## config.mk

```make
export PLATFORM = asap7
export DESIGN_NAME = ccx_global_int_gen
export DESIGN_NICKNAME = d
export VERILOG_FILES = /design/src/rtl/ccx_global_int_gen.sv
export SDC_FILE = /design/constraint.sdc
export NUM_CORES = 1
export LEC_CHECK = 0
export BUFFER_PORTS_ARGS = -buffer_cell BUFx2_ASAP7_75t_R
export CAP_MARGIN = 15
export CORE_UTILIZATION = 45
export CORNER = TC
export DETAILED_ROUTE_END_ITERATION = 8
export MAX_ROUTING_LAYER = M5
export PLACE_DENSITY = 0.66
export SLEW_MARGIN = 20
export SYNTH_ARGS = -nofsm -noshare
export SYNTH_HDL_FRONTEND = slang
export SYNTH_SLANG_ARGS = --single-unit
export TNS_END_PERCENT = 20
```

## constraint.sdc

```tcl
# times in ps, capacitances in fF
create_clock -name rclk -period 305 [get_ports rclk]
set_input_delay 61 -clock rclk [delete_from_list [all_inputs] [get_ports rclk]]
set_output_delay 61 -clock rclk [all_outputs]
set_load 1 [all_outputs]
```

## src/rtl/ccx_global_int_gen.sv

```systemverilog
// rtl/ccx_global_int_gen.sv - CCX global reset / debug-init / scan-enable generator
// Optional build macro: CCX_GLOBAL_INT_GEN_SE_SYNC_EN (two-flop synchronizer on scan_en_in)
module ccx_global_int_gen #(
    parameter int HOLD_CYC    = 16,
    parameter int STAGGER_CYC = 4,
    parameter int CNT_W       = 8
) (
    input  logic rclk,
    input  logic rst,
    input  logic warm_rst_req,
    input  logic dbg_init_req,
    input  logic scan_en_in,
    output logic rst_l,
    output logic adbginit_l,
    output logic se,
    output logic busy,
    output logic seq_done
);

    localparam logic [1:0] ST_ASSERT  = 2'd0;
    localparam logic [1:0] ST_STAGGER = 2'd1;
    localparam logic [1:0] ST_RUN     = 2'd2;
    localparam logic [1:0] ST_DBG     = 2'd3;

    // Terminal counts: compared before increment so the counter never wraps
    localparam logic [CNT_W-1:0] HOLD_TC    = CNT_W'(HOLD_CYC - 1);
    localparam logic [CNT_W-1:0] STAGGER_TC = CNT_W'(STAGGER_CYC - 1);

    logic [1:0]       state_q, state_d;
    logic [CNT_W-1:0] cnt_q, cnt_d;
    logic             rst_l_q, rst_l_d;
    logic             adbginit_l_q, adbginit_l_d;
    logic             seq_done_q, seq_done_d;

    // Next-state and counter; warm reset has priority over debug-init
    always_comb begin
        state_d = state_q;
        case (state_q)
            ST_ASSERT: begin
                if (cnt_q == HOLD_TC) state_d = ST_STAGGER;
            end
            ST_STAGGER: begin
                if (cnt_q == STAGGER_TC) state_d = ST_RUN;
            end
            ST_RUN: begin
                if (warm_rst_req)      state_d = ST_ASSERT;
                else if (dbg_init_req) state_d = ST_DBG;
            end
            ST_DBG: begin
                if (warm_rst_req)          state_d = ST_ASSERT;
                else if (cnt_q == HOLD_TC) state_d = ST_RUN;
            end
            default: state_d = ST_ASSERT;
        endcase

        // Counter idles in RUN, clears on any state change
        if (state_d != state_q)  cnt_d = '0;
        else if (state_q == ST_RUN) cnt_d = cnt_q;
        else                     cnt_d = cnt_q + CNT_W'(1);
    end

    // Output registers decoded from the next state so they change with the state
    always_comb begin
        rst_l_d      = (state_d == ST_RUN) || (state_d == ST_DBG);
        adbginit_l_d = (state_d == ST_STAGGER) || (state_d == ST_RUN);
        seq_done_d   = (state_d == ST_RUN) && (state_q != ST_RUN);
    end

    // State machine and output flops
    always_ff @(posedge rclk) begin
        if (rst) begin
            state_q      <= ST_ASSERT;
            cnt_q        <= '0;
            rst_l_q      <= 1'b0;
            adbginit_l_q <= 1'b0;
            seq_done_q   <= 1'b0;
        end else begin
            state_q      <= state_d;
            cnt_q        <= cnt_d;
            rst_l_q      <= rst_l_d;
            adbginit_l_q <= adbginit_l_d;
            seq_done_q   <= seq_done_d;
        end
    end

`ifdef CCX_GLOBAL_INT_GEN_SE_SYNC_EN
    logic se_meta_q, se_meta_d;
    logic se_q, se_d;

    // Two-flop synchronizer for the asynchronous test-controller scan enable
    always_comb begin
        se_meta_d = scan_en_in;
        se_d      = se_meta_q;
    end

    // Synchronizer flops
    always_ff @(posedge rclk) begin
        if (rst) begin
            se_meta_q <= 1'b0;
            se_q      <= 1'b0;
        end else begin
            se_meta_q <= se_meta_d;
            se_q      <= se_d;
        end
    end
`else
    logic se_q, se_d;

    // Single register on the scan enable request
    always_comb begin
        se_d = scan_en_in;
    end

    // Scan enable flop
    always_ff @(posedge rclk) begin
        if (rst) se_q <= 1'b0;
        else     se_q <= se_d;
    end
`endif

    assign rst_l      = rst_l_q;
    assign adbginit_l = adbginit_l_q;
    assign seq_done   = seq_done_q;
    assign se         = se_q;
    assign busy       = (state_q != ST_RUN);

endmodule

```

==> results.yml, run 1 <==
timing:
  finalCriticalPeriod_ps: 265
  post-route-period-util_pct: 87.0
  final-hold-violation-count: 0
  finalSetupViolations: 0
  relSlewSlack_pct: 78.7
  fmax_mhz: 3770
  clock_skew_ps: 2.90
  final.setup.tns_ps: 0
  rsz0062_at_grt: "no"
  tightest_slew_ps: 68.1
  slew_viol_final: 0
cts:
  cts-root-buf: "BUFx2"
  ctsResizeCount: 0
  cts_inserted_buffers: 3
  clockBufferDepth: 2
  cts_setup_buffers: 0
  clkTransAtPathRegs_ps: 25
  cts_tree: "done"
  htreeDepth: 1
  clock_sinks: 13
  worstSkewPairLatency_ps: 43
  ctsHoldBuffers: 0
detailed_routing:
  firstDrtPassIters: 3
  via_per_inst: 5.81
  post-route-drc-count: 0
  routed_wl_um: 194
  vias: 837
  drt_iter0_markers: 7
  wl_per_cell_um: 1.35
  drt.antenna.violating_nets: 0
power:
  vdd_ir_drop_max_mv: 3.47
  p_per_area_nw_per_um2: 6910
  pwr-share-seq_pct: 56.3
  p_switching_uw: 22.6
  netSwitchingFraction_pct: 24.1
  pwr-share-clk_pct: 32.2
  p_leak_nw: 12.8
  combPwrFrac_pct: 11.5
  power.internal_uw: 71.1
status:
  status: "complete, no violations"
floorplanning:
  die_y_um: 7.11
  fp-row-count: 18
  core_um2: 24.7
  start_util_pct: 47.7
  pin_count: 10
  die_area_um2: 50.6
  die_w_um: 7.11
layout:
  multiInputGateArea_um2: 6.77
  layout.cells.non_filler: 144
  nNetsFinal: 114
  n_fill_cell: 132
  syn2layout_area_growth_pct: 15.4
  seq_area_um2: 3.79
  diodes: 0
  drive_gt1_share_pct: 35.2
hold_path:
  hold_class: "input port to flop"
  whs_path_depth: 2
grt:
  grt_pass1_vias: 811
  grt_pass1_wl_um: 330
  gr-total-overflow: 0
  grt_max_degree: 9
  track_usage_pct: 6.86
placed_design:
  gp_congestion: 0.522
  hpwlAfterDp_um: 151
  dp.cells: 140
  io_buffers: 9
logic_synthesis:
  ys_ff_latch: 13
  ys_types: 27
  yosys_warnings: 1
  synth-seq-area-share_pct: 32.2
  postSynthAreaPerCell_um2: 0.124
  syn_inst: 95
  syn_nets: 100
  syn_area_um2: 11.8
worst_setup_path:
  crit_path_max_fanout: 8
  criticalPathCategory: "flop to flop"
  critical_path_required_ps: 347
  worstPathArrival_ps: 308
  worst_r2r_path_depth: 5
  critPathCaptureType: "flop"
  startpoint_type: "flop"
run:
  cap_violations: 0
==> metrics by stage <==
| stage | setup WS [ps] | util [%] | hold slack [ps] | power, mW | instance area [µm²] |
|---|---|---|---|---|---|
| after global routing | 34.3 | 55.0 | 31.2 | 0.0971 | 13.6 |
| after floorplan | 42.5 | - | 67.0 | 0.0641 | 11.8 |
| after CTS | 40.7 | 55.0 | 32.8 | 0.0948 | 13.6 |
| after global placement | 44.6 | 53.8 | 83.6 | 0.0657 | 13.3 |
| after detailed placement | 43.5 | 53.8 | 83.8 | 0.0658 | 13.3 |
| final | 39.7 | 55.0 | 34.3 | 0.0938 | 13.6 |
==> cell type report <==
class	instances	area share, %
Timing Repair Buffer	14	8.06
Inverter	13	4.30
Multi-Input combinational cell	64	49.8
Tap cell	36	7.73
Sequential cell	13	27.9
Clock buffer	4	2.15
==> power groups by stage <==
stage | Combinational, mW | Sequential, mW | Clock (mW)
floorplan | 0.00927 | 0.0548 | 0
global placement | 0.0107 | 0.0550 | 0
detailed placement | 0.0108 | 0.0550 | 0
CTS | 0.0108 | 0.0528 | 0.0311
global route | 0.0112 | 0.0529 | 0.0330
finish | 0.0108 | 0.0528 | 0.0302
==> sequential cells by signal, indices dropped and copies added (netlist names) <==
| signal | flops |
|---|---|
| cnt_q | 8 |
| state_q | 2 |
| adbginit_l | 1 |
| seq_done | 1 |
| se | 1 |
==> cell usage after synthesis <==
| cell type | number | area, µm² |
|---|---|---|
| BUFx2 | 1 | 0.0729 |
| XOR2x2 | 3 | 0.481 |
| AND5x1 | 1 | 0.117 |
| AO21x1 | 6 | 0.525 |
| BUFx4f | 1 | 0.117 |
| OR4x1 | 1 | 0.102 |
| AND3x2 | 1 | 0.102 |
| AOI21x1 | 1 | 0.117 |
| AND4x1 | 7 | 0.714 |
| XNOR2x2 | 2 | 0.321 |
| OR3x1 | 2 | 0.175 |
| AND3x1 | 4 | 0.350 |
| OR5x1 | 3 | 0.350 |
| NOR3x1 | 1 | 0.160 |
| OAI21x1 | 4 | 0.467 |
| AOI211x1 | 1 | 0.175 |
| INVx2 | 1 | 0.0583 |
| AO32x1 | 1 | 0.117 |
| NOR2x1 | 4 | 0.350 |
| OR2x2 | 4 | 0.350 |
| OA211x2 | 5 | 0.583 |
| INVx1 | 12 | 0.525 |
| BUFx6f | 3 | 0.437 |
| AND2x2 | 4 | 0.350 |
| DFFHQNx1 | 13 | 3.79 |
| NAND2x1 | 8 | 0.700 |
| NAND3x1 | 1 | 0.160 |
==> cells by family after synthesis <==
kind of cell / Yosys count / share of synthesized area (%)
compound gates: 18 / 16.9
xor+xnor: 5 / 6.82
buf+inv: 18 / 10.3
flops: 13 / 32.2
simple gates: 41 / 33.8
==> worst paths after layout <==
kind	from	to	slack, ps
worst max-delay path	cnt_q[3]$_SDFFE_PP0N_	cnt_q[3]$_SDFFE_PP0N_	40
worst min-delay path	scan_en_in	se$_SDFF_PP0_	34
worst max register to register	cnt_q[3]$_SDFFE_PP0N_	cnt_q[3]$_SDFFE_PP0N_	40
worst min register to register	state_q[0]$_SDFF_PP0_	seq_done$_SDFF_PP0_	85
==> worst max-delay path: stages (launching register included) <==
cell and delay (ps):
DFFHQNx1 80, NAND3x1 16, OR5x1 54, OA211x2 53, OA211x2 42, AND3x2 19
==> per-layer routing <==
| layer | GRT usage (%) | wire length, µm |
|---|---|---|
| M7 | - | 0 |
| M6 | - | 0 |
| M5 | 2.82 | 8 |
| M4 | 2.00 | 14 |
| M3 | 10.4 | 95 |
| M2 | 10.5 | 75 |
==> cell usage in the layout (no fill, tap or decap), types with 2 or more instances in the layout <==
| cell type | instances |
|---|---|
| INVx1 | 12 |
| OAI21x1 | 4 |
| BUFx2 | 13 |
| AND3x1 | 4 |
| OR2x2 | 4 |
| BUFx3 | 5 |
| AND4x1 | 7 |
| AND2x2 | 4 |
| XOR2x2 | 3 |
| OR3x1 | 2 |
| NOR2x1 | 4 |
| NAND2x1 | 8 |
| OA211x2 | 5 |
| AO21x1 | 6 |
| OR5x1 | 3 |
| DFFHQNx1 | 13 |
| XNOR2x2 | 2 |
Note: power is estimated with default switching activity, not from simulation.
==> inputs of run 2 (changes only) <==
Settings changed: ABC_AREA from default to 1.
==> results.yml, run 2 <==
worst_setup_path:
  r2r_slack_ps: 42
  critPathCaptureType: "flop"
  cp-endpoint: "cnt_q[3]$_SDFFE_PP0N_"
  cp_slowest_cell: "DFFHQNx1"
  startpoint_type: "flop"
  worstPathArrival_ps: 292
  critical_path_required_ps: 334
  max_stage_delay_ps: 83
  crit_path_start: "state_q[0]$_SDFF_PP0_"
  worst_r2r_path_depth: 8
  crit_chain: "INVx2 > NAND2x1 > AOI21x1 > INVx1 > AOI21x1 > NAND2x1 > NAND2x2 > NOR2x1"
  criticalPathCategory: "flop to flop"
  crit_path_max_fanout: 8
  reg2reg_to: "cnt_q[3]$_SDFFE_PP0N_"
  reg2reg_from: "state_q[0]$_SDFF_PP0_"
detailed_routing:
  vias: 622
  drt.antenna.violating_nets: 0
  wl_per_cell_um: 1.05
  dr.max_layer_used: "M5"
  post-route-drc-count: 0
  routed-wl-m3_um: 65
  drt_iter0_markers: 9
  via_per_inst: 4.71
  m4WireLength_um: 6
  routed_wl_um: 138
  firstDrtPassIters: 2
  wl_m2_um: 58
logic_synthesis:
  synth-async-reset-ratio_pct: 0
  syn_area_um2: 10.5
  synthFlopType: "DFFHQNx1"
  netlist.area_leader.share_pct: 36.0
  yosys_warnings: 1
  syn_inst: 85
  synth.most_common_cell: "NOR2x1"
  ys_types: 17
  synth-xor-area-share_pct: 10.7
  synth-compound-area-share_pct: 11.1
  ys_ff_latch: 13
  synth-seq-area-share_pct: 36.0
  synthSimpleGateAreaFrac_pct: 36.2
  postSynthAreaPerCell_um2: 0.124
  synth_common_cells: "15 x NOR2x1, 13 x DFFHQNx1, 12 x INVx1, 10 x NAND2x1, 8 x AND2x2"
  synthAdderAreaFrac_pct: 0
  synthTopCellsByArea: "DFFHQNx1 36%, NOR2x1 12%, NAND2x1 8.3%"
  syn_nets: 90
  synth_top_area_cell: "DFFHQNx1"
  synth_comb_area_leader: "simple AND/OR/NAND/NOR gates"
layout:
  layout_common_cells: "15 x NOR2x1, 13 x DFFHQNx1, 13 x BUFx2"
  layout_commonest_cell: "NOR2x1"
  drive_gt1_share_pct: 34.7
  n_fill_cell: 136
  reg_top3: "cnt_q: 8 flops, state_q: 2 flops"
  finish.utilization_pct: 56.6
  stdcell_area_um2: 12.5
  diodes: 0
  syn2layout_area_growth_pct: 18.4
  largest_register_ffs: 8
  layout.cells.non_filler: 132
  largest-register: "cnt_q"
  nNetsFinal: 104
timing:
  clock_skew_ps: 2.67
  setup_ws_ps: 42.2
  finalCriticalPeriod_ps: 263
  final-hold-violation-count: 0
  relSlewSlack_pct: 77.9
  slew_viol_final: 0
  tightest_slew_ps: 70.8
  rsz0062_at_grt: "no"
  fmax_mhz: 3810
  finalSetupViolations: 0
  post-route-period-util_pct: 86.2
  final.setup.tns_ps: 0
grt:
  track_usage_pct: 5.84
  grt_pass1_vias: 651
  gr-total-overflow: 0
  grt_pass1_wl_um: 250
  grt_max_degree: 9
status:
  status: "complete, no violations"
cts:
  ctsHoldBuffers: 0
  cts_setup_buffers: 0
  cts-root-buf: "BUFx2"
  clockBufferDepth: 2
  worstSkewPairLatency_ps: 42
  htreeDepth: 1
  clock_sinks: 13
  cts_inserted_buffers: 3
  clkTransAtPathRegs_ps: 23
  cts_tree: "done"
  ctsResizeCount: 0
floorplanning:
  start_util_pct: 47.8
  fp-row-count: 17
  die_area_um2: 46.8
  pin_count: 10
  core_um2: 22.1
  die_w_um: 6.84
  die_y_um: 6.84
hold_path:
  hold_class: "input port to flop"
  whs_path_depth: 2
placed_design:
  io_buffers: 9
  hpwlAfterDp_um: 114
  gp_congestion: 0.493
  place_ws_ps: 39.0
  dpl_cell_area_um2: 12.2
  dp.cells: 128
power:
  p_leak_nw: 11.0
  p_per_area_nw_per_um2: 7240
  vdd_ir_drop_max_mv: 2.36
run:
  cap_violations: 0
[run 2: cell types whose count changed in the layout (fill, tap and decap cells not counted), sizes merged, moves of 4 or more]
| cell | before | now |
|---|---|---|
| BUF | 18 | 13 |
| NOR2 | 4 | 16 |
| NAND2 | 8 | 12 |
| AND4 | 7 | 0 |
| AND3 | 5 | 1 |
| AND2 | 4 | 8 |
| OA211 | 5 | 0 |
[run 2: stage by stage]
step / hold slack [ps] / power [mW]
after floorplan: 58.1 / 0.0612
after global placement: 74.0 / 0.0630
after detailed placement: 76.0 / 0.0631
after CTS: 30.2 / 0.0906
after global routing: 30.1 / 0.0925
final: 31.2 / 0.0903
[run 2: kinds of logic (layout without fill, tap and decap cells)]
kind of cell           count (synthesis)  after routing
flip-flops                            13             13
buffers and inverters                 14             27
AO/OA/AOI/OAI                         11             11
AND/OR/NAND/NOR                       40             40
XOR/XNOR                               7              7
[run 2: worst min-delay path by stage]
stage	start	endpoint	slack, ps
after floorplan	rst	adbginit_l$_SDFF_PP0_	58
after CTS	rst	adbginit_l$_SDFF_PP0_	30
after global placement	cnt_q[1]$_SDFFE_PP0N_	cnt_q[1]$_SDFFE_PP0N_	74
after global routing	rst	adbginit_l$_SDFF_PP0_	30
final	rst	adbginit_l$_SDFF_PP0_	31
after detailed placement	cnt_q[1]$_SDFFE_PP0N_	cnt_q[1]$_SDFFE_PP0N_	76
[run 2: power breakdown]
part / leakage [nW] / internal, mW / total [mW] / switching [mW]
sequential: 2.87 / 0.0515 / 0.0527 / 0.00125
clock: 0.273 / 0.0133 / 0.0293 / 0.0160
combinational: 7.89 / 0.00421 / 0.00829 / 0.00407
total: 11.0 / 0.0690 / 0.0903 / 0.0213
[run 2: area by class of cell]
| class | instances | area (µm²) | share of cell area [%] |
|---|---|---|---|
| Tap cell | 34 | 0.991 | 7.94 |
| Clock buffer | 4 | 0.292 | 2.34 |
| Multi-Input combinational cell | 58 | 6.11 | 48.9 |
| Inverter | 14 | 0.642 | 5.14 |
| Sequential cell | 13 | 3.79 | 30.4 |
| Timing Repair Buffer | 9 | 0.656 | 5.26 |
[run 2: per-layer routing]
layer | vias up | track usage, %
M1 | 282 | -
M2 | 306 | 8.91
M3 | 22 | 8.38
M4 | 12 | 1.81
M5 | 0 | 3.02
M6 | 0 | -
M7 | - | -
[run 2: critical path, delay by kind of cell (launching register included)]
| family | cells | cell delay (ps) |
|---|---|---|
| AND/OR/NAND/NOR | 4 | 88 |
| buffers and inverters | 2 | 42 |
| AO/OA/AOI/OAI | 2 | 36 |
| flip-flops | 1 | 83 |
